[src/rtl/mreq_rr_arbiter.sv]
// mreq_rr_arbiter: N-to-1 round-robin arbiter for MREQ request streams with burst locking and a registered output stage.
// Build option MREQ_ARB_PRIO0_EN: while idle, channel 0 overrides round-robin; locked bursts are never preempted.
`ifndef MREQ_NBIT
`define MREQ_NBIT 32
`endif

module mreq_rr_arbiter #(
  parameter int NUM_REQS = 3,
  parameter int DATA_W   = `MREQ_NBIT,
  localparam int IBITS   = (NUM_REQS > 1) ? $clog2(NUM_REQS) : 1
) (
  input  logic                       clk,
  input  logic                       rst,
  input  logic [NUM_REQS-1:0]        i_mreqs_valid,
  output logic [NUM_REQS-1:0]        o_mreqs_ready,
  input  logic [DATA_W*NUM_REQS-1:0] i_mreqs,
  input  logic [NUM_REQS-1:0]        i_mreqs_last,
  output logic                       o_mreq_valid,
  input  logic                       i_mreq_ready,
  output logic [DATA_W-1:0]          o_mreq,
  output logic [IBITS-1:0]           o_mreq_id,
  output logic                       o_mreq_last,
  output logic                       dbg_locked
);

  // Handshake (both sides): a beat moves on a rising edge where valid && ready are both 1;
  // valid and payload hold until then, and ready may depend combinationally on valid.

  typedef enum logic {
    IDLE   = 1'b0,
    LOCKED = 1'b1
  } state_t;

  state_t             state, state_nxt;
  logic [IBITS-1:0]   ptr, ptr_nxt;
  logic [IBITS-1:0]   lock_id, lock_id_nxt;
  logic [IBITS-1:0]   grant;
  logic               grant_valid;
  logic [DATA_W-1:0]  grant_word;
  logic               grant_last;
  logic               load;
  logic               xfer;

  assign load       = !o_mreq_valid || i_mreq_ready;
  assign xfer       = load && grant_valid && !rst;
  assign dbg_locked = (state == LOCKED);

  always_comb begin
    logic [IBITS:0] sum;
    grant       = '0;
    grant_valid = 1'b0;
    sum         = '0;
    if (state == LOCKED) begin
      grant       = lock_id;
      grant_valid = i_mreqs_valid[lock_id];
    end else begin
      // Walk from the farthest offset to the nearest so the first valid channel after ptr wins.
      for (int i = NUM_REQS; i >= 1; i--) begin
        sum = {1'b0, ptr} + (IBITS+1)'(i);
        if (sum >= (IBITS+1)'(NUM_REQS)) begin
          sum = sum - (IBITS+1)'(NUM_REQS);
        end
        if (i_mreqs_valid[sum[IBITS-1:0]]) begin
          grant       = sum[IBITS-1:0];
          grant_valid = 1'b1;
        end
      end
`ifdef MREQ_ARB_PRIO0_EN
      if (i_mreqs_valid[0]) begin
        grant       = '0;
        grant_valid = 1'b1;
      end
`endif
    end
  end

  always_comb begin
    grant_word = '0;
    for (int k = 0; k < NUM_REQS; k++) begin
      if (grant == IBITS'(k)) begin
        grant_word = i_mreqs[k*DATA_W +: DATA_W];
      end
    end
  end

  assign grant_last    = i_mreqs_last[grant];
  assign o_mreqs_ready = xfer ? (NUM_REQS'(1) << grant) : '0;

  always_comb begin
    state_nxt   = state;
    ptr_nxt     = ptr;
    lock_id_nxt = lock_id;
    if (xfer) begin
`ifdef MREQ_ARB_PRIO0_EN
      // Channel-0 wins do not disturb the rotation among the other channels.
      if (grant != '0) begin
        ptr_nxt = grant;
      end
`else
      ptr_nxt = grant;
`endif
      if (grant_last) begin
        state_nxt = IDLE;
      end else begin
        state_nxt   = LOCKED;
        lock_id_nxt = grant;
      end
    end
  end

  always_ff @(posedge clk) begin
    if (rst) begin
      state        <= IDLE;
      ptr          <= IBITS'(NUM_REQS - 1);
      lock_id      <= '0;
      o_mreq_valid <= 1'b0;
      o_mreq       <= '0;
      o_mreq_id    <= '0;
      o_mreq_last  <= 1'b0;
    end else begin
      state   <= state_nxt;
      ptr     <= ptr_nxt;
      lock_id <= lock_id_nxt;
      if (load) begin
        o_mreq_valid <= grant_valid;
      end
      if (xfer) begin
        o_mreq      <= grant_word;
        o_mreq_id   <= grant;
        o_mreq_last <= grant_last;
      end
    end
  end

endmodule

[config.mk]
export PLATFORM = asap7
export DESIGN_NAME = mreq_rr_arbiter
export DESIGN_NICKNAME = d
export VERILOG_FILES = /design/src/rtl/mreq_rr_arbiter.sv
export SDC_FILE = /design/constraint.sdc
export NUM_CORES = 1
export LEC_CHECK = 0
export ABC_AREA = 0
export BUFFER_PORTS_ARGS = -buffer_cell BUFx2_ASAP7_75t_R
export CORE_UTILIZATION = 30
export CORNER = BC
export CTS_CLUSTER_DIAMETER = 30
export DETAILED_ROUTE_END_ITERATION = 12
export SLEW_MARGIN = 5
export SYNTH_ARGS = -nofsm -noshare
export SYNTH_HDL_FRONTEND = slang
export SYNTH_SLANG_ARGS = --single-unit
export TNS_END_PERCENT = 50
[constraint.sdc]
# times in ps, capacitances in fF
create_clock -name clk -period 680 [get_ports clk]
set_input_delay 102 -clock clk [delete_from_list [all_inputs] [get_ports clk]]
set_output_delay 102 -clock clk [all_outputs]
set_load 5 [all_outputs]
# Yosys cells after proc, flatten, opt, wreduce, memory -nomap -nowiden
# Index checks and enable logic that the tools add are counted.
[word_totals]
ff_bits = 41
inputBits = 105
word_cells = 61
[classes]
addsub = 6
magnitude_cmp = 8
eq_ne = 2
shifts = 1
muxes = 29
n_bitwise = 1
reduce_logical = 7
[ops]
columns = ["cell", "n"]
rows = [
  ["two-way mux 32 bit", 3],
  ["two-way mux 2 bit", 10],
  ["less-than comparator 2 x 3 -> 1 bit (second input constant)", 5],
  ["binary-select mux 1 bit (select 2 bit)", 5],
  ["two-way mux 1 bit", 10],
  ["greater-or-equal comparator 3 x 2 -> 1 bit (second input constant)", 3],
  ["adder 2 x 2 -> 3 bit (second input constant)", 2],
  ["subtractor 2 bit (second input constant)", 3],
  ["adder 2 x 1 -> 3 bit (second input constant)", 1],
  ["two-way mux 3 bit", 1],
  ["left shift 1 x 2 -> 3 bit (first input constant)", 1],
  ["== test 2 x 1 -> 1 bit (second input constant)", 1],
  ["== test 2 bit (second input constant)", 1],
  ["logical AND 1 bit", 2],
  ["zero test 1 bit", 2],
  ["zero test 2 bit", 1],
  ["AND reduction 2 bit", 1],
  ["logical OR 1 bit", 1],
  ["NOT 1 bit", 1],
]

# Depth between registers and ports, before layout
# Gate-level depths: netlist (run 1).
[depth]
word_depth = 14
depth_mapped = 10

# Worst setup path after synthesis (run 1)
# No wires, ideal clock.
[synth_path]
path_kind = "input port to output port"
from = "input port i_mreqs_valid[0]"
to = "output port o_mreqs_ready[2]"
t_arrival_ps = 224.2
t_required_ps = 578.0
slack_ps = 353.8
stages = 7
path_buffers = 2
path_cell_list = "AND3x1 -> OA21x2 -> AO21x1 -> AND3x1 -> BUFx6f -> AND2x4 -> BUFx3"
[synth_between]
elab_chain_len = 9
word_cells_on_any_way = 20
[synth_rtl]
columns = ["item", "line_no", "source"]
rows = [
  ["start: declaration", "14", "input logic [NUM_REQS-1:0] i_mreqs_valid,"],
  ["binary-select mux 1 bit (select 2 bit)", "63", "if (i_mreqs_valid[sum[IBITS-1:0]]) begin"],
  ["two-way mux 1 bit (not written as such)", "63", ""],
  ["two-way mux 1 bit (3 in series)", "63", ""],
  ["two-way mux 1 bit", "53", "if (state == LOCKED) begin"],
  ["logical AND 1 bit (2 in series)", "45", "assign xfer = load && grant_valid && !rst;"],
  ["two-way mux 3 bit (*)", "87", "assign o_mreqs_ready = xfer ? (NUM_REQS'(1) << grant) : '0;"],
  ["end: declaration", "15", "output logic [NUM_REQS-1:0] o_mreqs_ready,"],
]
# Every way passes the cells marked *; elsewhere a longest branch is shown, timed or not. The select of a mux whose other input is x is not followed.

# Worst setup path in the final report (run 1)
[layout_path]
from = "input port i_mreqs_valid[0]"
to = "output port o_mreqs_ready[1]"
# The elaborated chain is that of the path after synthesis.

==> results of run 1 <==
==> report_power, final <==
part           switching, W  internal, W  total (W)
sequential        0.0000134     0.000138   0.000151
clock             0.0000284    0.0000172  0.0000456
combinational      0.000126     0.000106   0.000232
==> worst max-delay path, delay by kind of cell <==
kind | cells | cell delay, ps
AOI/OAI and AO/OA | 2 | 80
buffers and inverters | 2 | 35
and+or+nand+nor | 2 | 55
==> layer usage <==
layer  part of all wire  wire length [µm]  vias to the layer above
M1                    -                 -                     1147
M2                 0.37               315                     1444
M3                 0.42               358                      234
M4                 0.13               115                       77
M5                0.073                62                        0
M6                    0                 0                        0
M7                    0                 0                        -
==> area by class of cell <==
class | instances | share of cell area
timing repair buffer | 145 | 0.248
inverter | 43 | 0.0457
multi-input combinational | 145 | 0.370
tap | 74 | 0.0501
sequential | 40 | 0.271
clock buffer | 8 | 0.0146
==> path summary, 6_finish.rpt <==
| path | from | to | slack, ps | depth (start not counted) |
|---|---|---|---|---|
| worst max-delay path | i_mreqs_valid[0] | o_mreqs_ready[1] | 300 | 6 |
| worst min-delay path | ptr[1] | ptr[1] | 44 | 1 |
| worst max register to register | dbg_locked | o_mreq[20] | 411 | 7 |
| worst min register to register | ptr[1] | ptr[1] | 44 | 1 |
==> cells by family after synthesis <==
family                 Yosys count  share of synthesized area
DFF                             40                      0.371
and+or+nand+nor                 56                      0.161
buffers and inverters           63                      0.122
AOI/OAI and AO/OA               89                      0.346
==> synthesized netlist by cell type, types with 2 or more instances <==
| master | instances | area (µm²) |
|---|---|---|
| AND2x2 | 35 | 3.06 |
| BUFx2 | 11 | 0.802 |
| NOR2x1 | 4 | 0.350 |
| OR3x1 | 2 | 0.175 |
| INVx1 | 41 | 1.79 |
| BUFx6f | 5 | 0.729 |
| AO32x1 | 2 | 0.233 |
| AO21x1 | 44 | 3.85 |
| OR2x2 | 2 | 0.175 |
| INVx4 | 2 | 0.175 |
| AOI21x1 | 2 | 0.233 |
| AND3x1 | 5 | 0.437 |
| NAND2x1 | 3 | 0.262 |
| OAI21x1 | 2 | 0.233 |
| AND4x1 | 2 | 0.204 |
| DFFHQNx1 | 40 | 11.7 |
| BUFx3 | 4 | 0.350 |
| OA21x2 | 5 | 0.510 |
| AO222x2 | 31 | 5.42 |
==> layout by cell type, fill, tap and decap left out, drive strengths merged, types with 2 or more instances in the layout <==
cell,Yosys,final
BUF,20,153
AO21,44,44
INV,43,43
DFFHQN,40,40
AND2,36,36
AO222,31,31
OA21,5,5
AND3,5,5
NOR2,4,4
NAND2,3,3
OR3,2,2
OAI21,2,2
OR2,2,2
AOI21,2,2
AND4,2,2
AO32,2,2
==> stage by stage <==
step | cell area (µm²) | total power, W | cells
after floorplan | 31.5 | 0.000343 | 248
after global placement | 42.2 | 0.000385 | 446
after detailed placement | 42.4 | 0.000388 | 447
after CTS | 43.1 | 0.000432 | 455
after global routing | 43.1 | 0.000445 | 455
final | 43.1 | 0.000429 | 455
==> sequential cells by signal, indices dropped and copies added, names as in the netlist <==
register and cells:
dbg_locked 1, o_mreq_id 2, o_mreq 32, ptr 1, o_mreq_valid 1, o_mreq_last 1
lock_id 2
==> results by group, run 1 <==
Outcome
  • Outcome: complete, no violations

Routing
  • Via count: 2902
  • Drt drc: 0
  • Final antenna-violating net count: 0
  • Per-cell routed wire length: 1.87 µm
  • Vias per cell: 6.38
  • Initial drt markers: 56
  • Final WL: 853 µm
  • DRT Pass-1 Iters: 3

Clock network
  • Clk root buf: BUFx2
  • H-tree depth: 2
  • Setup repair bufs after CTS: 0
  • Clk sinks: 40
  • Hold buffers post-CTS: 0
  • Clock Latency Late Sink: 40 ps
  • CTS resizes: 0
  • TritonCTS clock tree: built
  • TritonCTS Buffers: 5
  • Clock tree buffer depth: 2
  • Clock slew at reported path FFs: 27 ps

Pwr
  • Leakage: 25.8 nW
  • PD cells: 9960 nW/µm²
  • Worst vdd ir: 0.00212 V

Yosys
  • Mapped Area: 31.5 µm²
  • Synth Instances: 248
  • Sequential-to-total area share from yosys stat: 0.371
  • Top FF cell, synth: DFFHQNx1
  • #FFs+latches synth: 40
  • Yosys warning count: 1
  • Async S/R FF share, synth: 0
  • Mapped Nets: 353
  • Syn_area_per_cell: 0.127 µm²
  • Cell variety after synth: 25

Floorplan
  • Initial Utilization: 0.309
  • Cell Rows: 37
  • Core Region: 102 µm²
  • Die area: 150 µm²
  • I/O Pins: 145
  • Die W: 12.2 µm
  • Height of the die: 12.2 µm

Timing
  • Worst rel slew slack: 0.460
  • Final hold violation count: 0
  • Final setup viols: 0
  • PnR worst setup slack: 300 ps
  • Worst-Margin Slew: 173 ps
  • Final Skew: 4.30 ps
  • Max Slew Vio Count: 0
  • Tcrit/Tclk final: 0.559
  • RSZ-0062 raised after global routing: false
  • Fmax: 2630 MHz
  • Crit path time final: 380 ps
  • Hold WS: 43.6 ps
  • Fin Setup TNS: 0 ps

Global routing
  • M4 usage: 0.0382
  • Busiest grt layer: M2
  • GR Overflow Total: 0
  • Global Route M2 Usage: 0.146
  • First-pass GRT wire length: 1330 µm
  • GRT M3 Usage: 0.122
  • Number of global-route vias before repair: 2983
  • Pin count of the biggest net entering global routing: 35
  • GRT Util Overall: 0.0681

Final layout
  • Utilization after layout: 0.422
  • Area grow syn2layout: 36.9%
  • FF/Latch Area: 11.7 µm²
  • Number of fill cells: 562
  • Fin nets: 485
  • Antenna diodes: 0
  • Multi-input logic area: 16.0 µm²
  • Proportion of layout cells with a drive suffix above 1: 0.604

Setup path
  • CP Cell Sequence: BUFx2 > OA211x2 > OR4x1 > OAI21x1 > AND2x2 > BUFx2
  • Crit path capture type: output pin
  • Critical Path RT: 578 ps
  • CP max-delay cell: OAI21x1
  • Crit path kind: input pin to output pin
  • Critical Path AT: 278 ps
  • Critical Path Most Common Cell: BUFx2
  • Worst-path fanout max: 34
  • Crit-path max cell delay: 59 ps
  • CP startpoint kind: input pin

Worst hold path
  • Hold Path Class: register to register

Placed design
  • DP HPWL: 655 µm
  • Input/output buffers: 144
  • Worst slack, placed: 300 ps
  • RePlAce Congestion: 0.522

Run
  • Max-cap viol count: 0
(Power assumes the default switching activity.)
==> run 2, diff against run 1 <==
- ABC_AREA: 0 -> 1
- clock period: 680 -> 373 ps (I/O delays scaled with it)
==> results by group, run 2 <==
Clock network
  • Clock Latency Late Sink: 43 ps (+3 ps)
  • TritonCTS clock tree: built
  • TritonCTS Buffers: 5 (unchanged)
  • Clk sinks: 40 (unchanged)
  • Clock slew at reported path FFs: 20 ps (-7 ps)
  • CTS resizes: 0 (unchanged)
  • H-tree depth: 2 (unchanged)
  • Hold buffers post-CTS: 0 (unchanged)
  • Setup repair bufs after CTS: 0 (unchanged)
  • Clock tree buffer depth: 2 (unchanged)
  • Clk root buf: BUFx4

Yosys
  • Main combinational cell family by area after synthesis: compound AO/OA/AOI/OAI gates
  • Sequential-to-total area share from yosys stat: 0.291 (-0.0797)
  • Cell variety after synth: 24 (-4.0%)
  • Simple-Gate Fraction of Synth Area: 0.124 (-0.0376)
  • Mapped Area: 40.1 µm² (+27%)
  • Post-synth top cells: AOI21x1 (83), INVx1 (61), DFFHQNx1 (40), AO21x1 (33)
  • Syn_area_per_cell: 0.117 µm² (-7.9%)
  • Synth top area share: 0.291 (-0.0797)
  • Synth area leader: DFFHQNx1
  • Mapped Nets: 448 (+27%)
  • Yosys warning count: 1 (unchanged)
  • Xor and xnor fraction of the mapped netlist area: 0 (unchanged)
  • Synth Instances: 343 (+38%)
  • Async S/R FF share, synth: 0 (unchanged)
  • Top FF cell, synth: DFFHQNx1
  • Adder-Cell Fraction of Synth Area: 0 (unchanged)
  • Most common cell in the netlist: AOI21x1
  • Complex-gate fraction of the synthesized area: 0.458 (+0.112)
  • Synth top area cells: DFFHQNx1 (29%), AOI21x1 (24%), AO21x1 (7.2%), INVx1 (6.7%), OAI21x1 (5.2%)
  • #FFs+latches synth: 40 (unchanged)

Timing
  • Worst rel slew slack: 0.573 (+0.113)
  • Final setup viols: 0 (unchanged)
  • Fmax: 3230 MHz
  • Max Slew Vio Count: 0 (unchanged)
  • Final Skew: 1.87 ps (-2.43 ps)
  • PnR worst setup slack: 63.4 ps (-237 ps)
  • Fin Setup TNS: 0 ps (unchanged)
  • Worst-Margin Slew: 137 ps (-36.3 ps)
  • Final hold violation count: 0 (unchanged)
  • Crit path time final: 310 ps
  • RSZ-0062 raised after global routing: false
  • Tcrit/Tclk final: 0.830

Final layout
  • Commonest non-fill, non-tap cell in the layout: BUFx2
  • Max FFs per register: 32 (unchanged)
  • Non-Filler Instances: 561 (+23%)
  • Proportion of layout cells with a drive suffix above 1: 0.386 (-0.218)
  • Fin nets: 581 (+20%)
  • Commonest cells after routing, fill and taps aside: BUFx2 (144), AOI21x1 (83), INVx1 (61)
  • Area grow syn2layout: 31.2%
  • Top reg by flops: o_mreq
  • Antenna diodes: 0 (unchanged)
  • Largest regs: o_mreq (32), lock_id (2), o_mreq_id (2)

Routing
  • Via count: 3567 (+23%)
  • Drt drc: 0 (unchanged)
  • WL M2: 417 µm (+32%)
  • Per-cell routed wire length: 1.91 µm (+2.1%)
  • Initial drt markers: 53 (-5.4%)
  • DRT Pass-1 Iters: 2 (-1)
  • Final antenna-violating net count: 0 (unchanged)
  • Final WL: 1070 µm (+26%)
  • Vias per cell: 6.36 (-0.31%)
  • M3 routed WL: 465 µm (+30%)
  • M4 WL: 125 µm (+8.7%)

Setup path
  • CP max-delay cell: DFFHQNx1
  • Worst-path fanout max: 25 (-26%)
  • Worst reg-to-reg setup slack: 85 ps (-325 ps)
  • Crit path kind: register to output pin
  • CP startpoint kind: register
  • CP Cell Sequence: INVx1 > NAND2x1 > OAI21x1 > OAI21x1 > NAND2x2 > NOR2x1 > BUFx2
  • Worst Path Buf+Inv: 2 (unchanged)
  • Family with the most delay on the worst path: simple AND/OR/NAND/NOR gates
  • Crit path capture type: output pin
  • Critical Path AT: 254 ps (-24 ps)
  • Crit-path max cell delay: 55 ps (-4 ps)
  • Critical Path Most Common Cell: OAI21x1
  • Critical Path RT: 317 ps (-261 ps)

Placed design
  • Worst slack, placed: 61.8 ps (-238 ps)
  • Input/output buffers: 144 (unchanged)
  • RePlAce Congestion: 0.545 (+4.3%)
  • DP HPWL: 837 µm (+28%)
  • Total placed cells including tap cells: 553 (+24%)

Floorplan
  • Cell Rows: 42 (+14%)
  • Core Region: 130 µm² (+28%)
  • Die area: 184 µm² (+23%)
  • Die W: 13.6 µm (+11%)
  • I/O Pins: 145 (unchanged)
  • Height of the die: 13.6 µm (+11%)
  • Initial Utilization: 0.307 (-0.00131)

Worst hold path
  • Hold Path Class: input pin to register

Outcome
  • Outcome: complete, no violations

Pwr
  • Internal power: 0.000547 W (+110%)
  • Share of total power in the clock network: 0.143 (+0.037)
  • Sw Pwr: 0.000500 W (+200%)
  • Final Power: 0.00105 W (+140%)
  • Leakage: 28.0 nW (+8.5%)
  • Worst vdd ir: 0.00416 V (+96%)
  • Combinational Power Share: 0.595 (+0.054)
  • Switching Share: 0.478 (+0.0874)
  • Sequential share of power: 0.262 (-0.091)
  • PD cells: 19900 nW/µm² (+100%)

Global routing
  • GRT Util Overall: 0.0714 (+0.00326)
  • Pin count of the biggest net entering global routing: 35 (unchanged)
  • Number of global-route vias before repair: 3510 (+18%)
  • First-pass GRT wire length: 1640 µm (+24%)
  • GR Overflow Total: 0 (unchanged)

Run
  • Max-cap viol count: 0 (unchanged)
==> run 2: cell count changes in the layout (fill, tap and decap cells not counted), sizes merged, moves of 3 or more <==
cell   previous run  this run
BUF             153       156
NAND2             3        18
NOR2              4         9
AO21             44        33
OA21              5        16
AOI21             2        83
AOI22             1        11
AO222            31         0
AND2             36         1
AND3              5        18
INV              43        67
OAI21             2        18
==> run 2: metrics by stage <==
stage / hold WS, ps / cell area (µm²) / util
3_5_place_dp: 43.7 / 51.3 / 0.394
3_3_place_gp: 43.7 / 51.3 / 0.394
5_1_grt: 21.0 / 52.6 / 0.403
6_report: 23.3 / 52.6 / 0.403
4_1_cts: 21.7 / 52.6 / 0.403
2_1_floorplan: 44.1 / 40.1 / -
==> run 2: path summary, 6_finish.rpt <==
path,depth (start not counted),startpoint,to
worst max-delay path,7,ptr[1],o_mreqs_ready[1]
worst min-delay path,3,i_mreqs[60],o_mreq[28]
worst max register to register,8,ptr[1],o_mreq[12]
worst min register to register,2,o_mreq_id[1],o_mreq_id[1]
==> run 2: cells by family after synthesis <==
group / Yosys count
AOI/OAI and AO/OA: 164
DFF: 40
buffers and inverters: 89
and+or+nand+nor: 50
==> run 2: final cells by class <==
cell class	count	area (µm²)
Fill cell	696	77.8
Multi-Input combinational cell	214	23.3
Sequential cell	40	11.7
Timing Repair Buffer	149	10.9
Inverter	66	2.97
Tap cell	84	2.45
Clock buffer	7	1.18
Clock inverter	1	0.0729
==> run 2: power by group through the flow <==
stage | sequential, W | combinational [W] | clock (W)
6_report | 0.000275 | 0.000623 | 0.000150
5_1_grt | 0.000277 | 0.000654 | 0.000157
4_1_cts | 0.000275 | 0.000629 | 0.000152
3_5_place_dp | 0.000282 | 0.000628 | 0
3_3_place_gp | 0.000282 | 0.000625 | 0
2_1_floorplan | 0.000275 | 0.000538 | 0
==> run 2: metal layers <==
metal	up-vias	track usage	part of all wire
M7	-	0	0
M3	226	0.131	0.43
M6	2	0	0
M4	76	0.0322	0.12
M5	2	0.0279	0.060
M2	1856	0.160	0.39
M1	1405	-	-
==> run 2: worst min-delay path: stages <==
cell and delay, ps:
BUFx2 11, AOI22x1 7, AOI21x1 6
